$ cat config.mk
export PLATFORM = asap7
export DESIGN_NAME = gcd_demux
export DESIGN_NICKNAME = d
export VERILOG_FILES = /design/src/rtl/gcd_pkg.sv /design/src/rtl/gcd_demux_slot.sv /design/src/rtl/gcd_demux.sv
export SDC_FILE = /design/constraint.sdc
export NUM_CORES = 1
export LEC_CHECK = 0
export ABC_AREA = 1
export BUFFER_PORTS_ARGS = -buffer_cell BUFx2_ASAP7_75t_R
export CORE_MARGIN = 1.2
export CORE_UTILIZATION = 45
export CORNER = BC
export CTS_CLUSTER_DIAMETER = 15
export DETAILED_ROUTE_END_ITERATION = 10
export GPL_TIMING_DRIVEN = 0
export PLACE_DENSITY = 0.79
export SETUP_SLACK_MARGIN = 5.0
export SLEW_MARGIN = 20
export SYNTH_ARGS = -nofsm -noshare
export SYNTH_HDL_FRONTEND = slang
export SYNTH_SLANG_ARGS = --single-unit
$ cat constraint.sdc
# times in ps, capacitances in fF
create_clock -name clk -period 261 [get_ports clk]
set_input_delay 39.15 -clock clk [delete_from_list [all_inputs] [get_ports clk]]
set_output_delay 39.15 -clock clk [all_outputs]
set_load 1 [all_outputs]
$ cat src/rtl/gcd_pkg.sv
// Shared types and constants for the GCD datapath blocks.
// Slot occupancy state and demux select encoding.
package gcd_pkg;

    localparam int GCD_WIDTH = 4;

    typedef enum logic {
        SLOT_EMPTY = 1'b0,
        SLOT_FULL  = 1'b1
    } slot_state_t;

    typedef enum logic {
        SEL_A = 1'b0,
        SEL_B = 1'b1
    } sel_t;

endpackage

$ cat src/rtl/gcd_demux_slot.sv
// One-entry holding slot with load/drain handshake and optional drain counter (GCD_DEMUX_COUNT_EN).
// Latency: loaded value visible on x_data/x_valid one cycle after the load edge.
// Backpressure: can_load is low only while full and the consumer is not taking the value.
module gcd_demux_slot
    import gcd_pkg::*;
#(
    parameter int WIDTH = GCD_WIDTH
`ifdef GCD_DEMUX_COUNT_EN
    ,
    parameter int CNT_W = 8
`endif
) (
    input  logic             clk,
    input  logic             rst,
    input  logic             load,
    input  logic [WIDTH-1:0] load_data,
    output logic             can_load,
    output logic [WIDTH-1:0] x_data,
    output logic             x_valid,
    input  logic             x_ready
`ifdef GCD_DEMUX_COUNT_EN
    ,
    output logic [CNT_W-1:0] x_count
`endif
);

    slot_state_t state;
    logic        drain;

    assign drain    = x_valid && x_ready;
    assign can_load = !x_valid || x_ready;

    // load is only asserted while can_load is high, so a load in FULL always coincides with a drain
    always_ff @(posedge clk) begin
        if (rst) begin
            state   <= SLOT_EMPTY;
            x_valid <= 1'b0;
            x_data  <= '0;
        end else begin
            case (state)
                SLOT_EMPTY: begin
                    if (load) begin
                        state   <= SLOT_FULL;
                        x_valid <= 1'b1;
                        x_data  <= load_data;
                    end
                end
                SLOT_FULL: begin
                    if (load) begin
                        x_data <= load_data;
                    end else if (drain) begin
                        state   <= SLOT_EMPTY;
                        x_valid <= 1'b0;
                    end
                end
                default: begin
                    state   <= SLOT_EMPTY;
                    x_valid <= 1'b0;
                end
            endcase
        end
    end

`ifdef GCD_DEMUX_COUNT_EN
    always_ff @(posedge clk) begin
        if (rst) begin
            x_count <= '0;
        end else if (drain) begin
            x_count <= x_count + 1'b1;
        end
    end
`endif

endmodule

$ cat src/rtl/gcd_demux.sv
// Registered 1-to-2 demux steering in_data to slot A or B by in_sel; optional counters via GCD_DEMUX_COUNT_EN.
// Latency: one cycle from accept to x_valid.
// Backpressure: in_ready reflects only the selected slot, so a stalled consumer blocks only its own path.
module gcd_demux
    import gcd_pkg::*;
#(
    parameter int WIDTH = GCD_WIDTH
`ifdef GCD_DEMUX_COUNT_EN
    ,
    parameter int CNT_W = 8
`endif
) (
    input  logic             clk,
    input  logic             rst,
    input  logic [WIDTH-1:0] in_data,
    input  logic             in_sel,
    input  logic             in_valid,
    output logic             in_ready,
    output logic [WIDTH-1:0] a_data,
    output logic             a_valid,
    input  logic             a_ready,
    output logic [WIDTH-1:0] b_data,
    output logic             b_valid,
    input  logic             b_ready
`ifdef GCD_DEMUX_COUNT_EN
    ,
    output logic [CNT_W-1:0] a_count,
    output logic [CNT_W-1:0] b_count
`endif
);

    sel_t sel;
    logic a_can_load;
    logic b_can_load;
    logic accept;
    logic load_a;
    logic load_b;

    assign sel      = sel_t'(in_sel);
    assign in_ready = (sel == SEL_B) ? b_can_load : a_can_load;
    assign accept   = in_valid && in_ready;
    assign load_a   = accept && (sel == SEL_A);
    assign load_b   = accept && (sel == SEL_B);

    gcd_demux_slot #(
        .WIDTH(WIDTH)
`ifdef GCD_DEMUX_COUNT_EN
        ,
        .CNT_W(CNT_W)
`endif
    ) u_slot_a (
        .clk      (clk),
        .rst      (rst),
        .load     (load_a),
        .load_data(in_data),
        .can_load (a_can_load),
        .x_data   (a_data),
        .x_valid  (a_valid),
        .x_ready  (a_ready)
`ifdef GCD_DEMUX_COUNT_EN
        ,
        .x_count  (a_count)
`endif
    );

    gcd_demux_slot #(
        .WIDTH(WIDTH)
`ifdef GCD_DEMUX_COUNT_EN
        ,
        .CNT_W(CNT_W)
`endif
    ) u_slot_b (
        .clk      (clk),
        .rst      (rst),
        .load     (load_b),
        .load_data(in_data),
        .can_load (b_can_load),
        .x_data   (b_data),
        .x_valid  (b_valid),
        .x_ready  (b_ready)
`ifdef GCD_DEMUX_COUNT_EN
        ,
        .x_count  (b_count)
`endif
    );

endmodule
==> results.toml, run 1 <==
[drt]
antenna_left = 0
dr.pass1.iters = 1
dr_wl_m3_um = 59
initialDrtViolationCount = 0
routed-wl-m4_um = 16
m2_length_um = 56
avgRoutedWirePerCell_um = 1.16
via_count = 623
drc = 0
routed_wl_um = 143
viasPerCell = 5.07

[grt]
grt_use_total_pct = 4.50
grt_use_m3_pct = 7.78
busiest_layer = "M2"
grt_pass1_vias = 633
grt_pass1_wl_um = 253
grt_max_degree = 11
use_m4_pct = 2.59
grt_overflow_total = 0
grt.m2_usage_pct = 9.51

[sta]
maxSlewViolCount = 0
hold_viol_final = 0
rsz0062_at_grt = "no"
min_period_ps = 164
tns_ps = 0
fmax_mhz = 6110
setup_viol = 0
max-slew-margin-rel_pct = 85.1
worst_pin_slew_ps = 47.6
fin_ws_ps = 97.3
fin_crit_sh_pct = 62.7
finalClockSkew_ps = 0.784

[power_and_ir_drop]
leakage_nw = 6.28
ir_drop_mv = 3.62
power_density_nw_per_um2 = 14300

[clock_tree]
cts_inserted_buffers = 3
clk_latency_ps = 30
ctsHoldBuffers = 0
cts_root_buf = "BUFx2"
cts_sinks = 12
cts_tree = "built"
clk_pin_slew_ps = 18
h-tree-depth = 1
cts_setup_buffers = 0
ctsResizeCount = 0
clock_path_buffers = 2

[placement]
post_dp_cell_area_um2 = 10.9
gp_congestion = 0.453
hpwl_um = 122
portBuffers = 20
dp_slack_ps = 120

[setup_path]
crit_path_max_fanout = 3
worstPathCellList = "OAI21x1 > NAND2x1 > BUFx2"
cp_slowest_cell = "DFFHQNx1"
worstSetupPathType = "register to output port"
crit_path_max_incr_delay_ps = 47
endpoint_kind = "output port"
crit_arrival_ps = 125
start_kind = "register"
cp.required_ps = 222

[run]
drv_cap = 0

[die]
ios = 21
core.rowCount = 15
die_w_um = 6.77
die_h_um = 6.77
start_util_pct = 49.1
core_area_um2 = 17.5
die_area_um2 = 45.8

[yosys]
synthSimpleGateAreaFrac_pct = 21.7
postSynthCellCount = 69
ys_warn_count = 1
synth.avg_cell_area_um2 = 0.124
syn_area_um2 = 8.59
ys_seq_area_share_pct = 40.7
yosysUniqueCellTypes = 11
yosysTopAreaCellShare_pct = 40.7
synth_adder_area_share_pct = 0
synthXorXnorAreaFrac_pct = 0
synth_compound_area_share_pct = 26.5
synth_area_leaders = "DFFHQNx1, NAND2x1, AOI21x1"
syn_nets = 79
synth_comb_area_leader = "compound AO/OA/AOI/OAI gates"
synth-seq-cells = 12
yosys.area.top_type = "DFFHQNx1"

[cells_and_area]
area_delta_synth_final_pct = 31.1
final_cell_area_um2 = 11.3
fill_cells = 114
drive_gt1_share_pct = 37.6
nets = 104
antenna_cells = 0

[min_path]
holdCritPathClass = "input pin to register"

[outcome]
outcome = "completed"
sequential cells by signal (all words and copies together) (netlist names):
name / count
u_slot_a.x_valid: 1
u_slot_b.x_valid: 1
u_slot_b.state: 1
u_slot_a.x_data: 4
u_slot_a.state: 1
u_slot_b.x_data: 4
worst max-delay path: cells and delay by family (launching register included):
kind / cells / cell delay (ps)
compound gates: 1 / 25
buf+inv: 1 / 15
simple gates: 1 / 8
flops: 1 / 47
power by group:
group,switching (W),total (W),internal [W]
sequential,0.00000279,0.0000778,0.0000751
combinational,0.0000209,0.0000341,0.0000132
clock,0.0000241,0.0000488,0.0000247
total,0.0000478,0.000161,0.000113
logic make-up after synthesis:
| family | Yosys count |
|---|---|
| simple gates | 20 |
| flops | 12 |
| compound gates | 20 |
| buf+inv | 17 |
final timing paths:
path | cells after the start | to | slack, ps | start
worst max-delay path | 3 | in_ready | 97 | u_slot_a.x_valid
worst max register to register | 5 | u_slot_a.x_data[1] | 124 | u_slot_a.x_valid
worst min register to register | 2 | u_slot_b.x_valid | 40 | u_slot_b.state
worst min-delay path | 2 | u_slot_b.x_valid | 15 | rst
stage by stage:
stage	total power [W]	utilization, %	hold WS (ps)	instances
3_3_place_gp	0.000114	62.4	40.3	119
2_1_floorplan	0.000104	-	33.9	69
4_1_cts	0.000162	64.3	14.5	123
6_report	0.000161	64.3	14.5	123
3_5_place_dp	0.000115	62.4	41.1	119
5_1_grt	0.000166	64.3	14.3	123
layer usage:
metal | part of all wire (%) | vias to the layer above
M6 | 0 | 0
M4 | 11 | 11
M1 | - | 258
M7 | 0 | -
M2 | 39 | 324
M3 | 41 | 30
M5 | 6.3 | 0
cell usage in the layout, fill, tap and decap left out, drive strengths merged:
cell,instances
INV,16
NOR2,2
OAI21,6
BUF,25
AOI21,12
DFFHQN,12
AO21,2
NAND2,18
layout make-up:
| class | count | area, um^2 | area share [%] |
|---|---|---|---|
| Buffer | 1 | 0.0729 | 0.648 |
| Clock buffer | 4 | 0.335 | 2.98 |
| Inverter | 16 | 0.875 | 7.77 |
| Multi-Input combinational cell | 40 | 4.14 | 36.8 |
| Sequential cell | 12 | 3.50 | 31.1 |
| Tap cell | 30 | 0.875 | 7.77 |
| Timing Repair Buffer | 20 | 1.46 | 13.0 |
Yosys cell counts, drive strengths merged:
master  instances
NOR2            2
DFFHQN         12
AO21            2
INV            16
BUF             1
NAND2          18
AOI21          12
OAI21           6
(Power assumes the default switching activity.)
==> run 2: changes to the inputs <==
Settings changed: PLACE_DENSITY 0.79 to 0.82.
Clock period 261 ps to 140 ps, I/O delays scaled along.
==> results.toml, run 2 (synthesis gave the netlist of run 1 again) <==
[outcome]
outcome = "completed"

[sta]
max-slew-margin-rel_pct = 85.7
fmax_mhz = 7460
rsz0062_at_grt = "yes"
setup_viol = 0
finalClockSkew_ps = 0.0807
hold_viol_final = 0
tns_ps = 0
worst_pin_slew_ps = 45.7
min_period_ps = 134
maxSlewViolCount = 0
fin_crit_sh_pct = 95.7

[cells_and_area]
instances_no_fill = 130
final_common_cell = "BUFx2"
biggestRegsByFlops = "u_slot_a.x_data (4), u_slot_b.x_data (4)"
drive_gt1_share_pct = 42.0
area_delta_synth_final_pct = 38.5
layout.core_utilization_pct = 68.0
nets = 112
layout_common_cells = "BUFx2, NAND2x1, AOI21x1, DFFHQNx1, INVx1"
antenna_cells = 0

[placement]
hpwl_um = 119
dp.cells = 119
portBuffers = 20
gp_congestion = 0.479

[setup_path]
cp.required_ps = 119
worstSetupPathType = "register to output port"
start_kind = "register"
endpoint_kind = "output port"
crit_arrival_ps = 113
crit_path_max_fanout = 3

[grt]
grt_max_degree = 11
grt_overflow_total = 0
grt_pass1_vias = 666
grt_pass1_wl_um = 262
grt_use_total_pct = 4.67

[clock_tree]
clk_latency_ps = 29
h-tree-depth = 1
cts_sinks = 12
clk_pin_slew_ps = 16
clock_path_buffers = 2
cts_tree = "built"
cts_inserted_buffers = 3
cts_root_buf = "BUFx2"

[power_and_ir_drop]
power_density_nw_per_um2 = 24200
leakage_nw = 6.86
ir_drop_mv = 5.70
finalPower_w = 0.000288

[die]
start_util_pct = 49.1
core_area_um2 = 17.5
die_area_um2 = 45.8
die_h_um = 6.77
core.rowCount = 15
die_w_um = 6.77
ios = 21

[drt]
drc = 0
avgRoutedWirePerCell_um = 1.17
viasPerCell = 4.97
antenna_left = 0
routed_wl_um = 152
dr.pass1.iters = 1
via_count = 646
initialDrtViolationCount = 0

[min_path]
holdCritPathClass = "input pin to register"

[run]
drv_cap = 0
## run 2: critical path: stages, from the launching register on
cell and delay, ps:
DFFHQNx1 44, OAI21x1 13, NAND2x1 12, BUFx3 13
## run 2: final timing paths
check | from | end | slack (ps) | cells past startpoint
max | u_slot_a.x_valid | in_ready | 6 | 3
min | in_data[2] | u_slot_a.x_data[2] | 8 | 3
max reg2reg | u_slot_a.x_valid | u_slot_a.x_data[0] | 9 | 6
min reg2reg | u_slot_b.state | u_slot_b.x_valid | 41 | 2
## run 2: routing by layer
metal / up-vias / track usage [%] / routed length (um)
M5: 0 / 2.08 / 6
M1: 273 / - / -
M2: 330 / 9.01 / 59
M4: 11 / 3.17 / 20
M3: 32 / 8.74 / 65
M6: 0 / 0 / 0
M7: - / 0 / 0
## run 2: timing repair
item | 4_1_cts | 5_1_grt
resized for setup | 0 | 1
endpoints found under the setup margin | 5 | 5
pin swaps | 2 | 0
hold buffers | 1 | 0
endpoints found under the hold margin | 2 | 0
setup buffers | 3 | 4
## run 2: report_power, final
part           leakage (nW)  switching [W]  internal [W]
clock network         0.130      0.0000400     0.0000290
registers              1.95     0.00000490      0.000140
logic                  4.77      0.0000414     0.0000330
total                  6.86      0.0000862      0.000202
## run 2: final cells by class
class	count	area, um^2
Fill cell	114	5.60
Multi-Input combinational cell	40	4.14
Sequential cell	12	3.50
Timing Repair Buffer	28	2.22
Inverter	16	0.875
Tap cell	30	0.875
Clock buffer	3	0.219
Buffer	1	0.0729
## run 2: per-stage QoR
step                      hold WS (ps)  worst slack [ps]  cell area [um^2]
final                             8.04              6.03              11.9
after global routing              8.37              2.73              11.9
after CTS                         8.45              5.18              11.5
after detailed placement          30.9              4.31              10.9
after global placement            31.0              4.99              10.9
after floorplan                   15.7              10.6              8.59
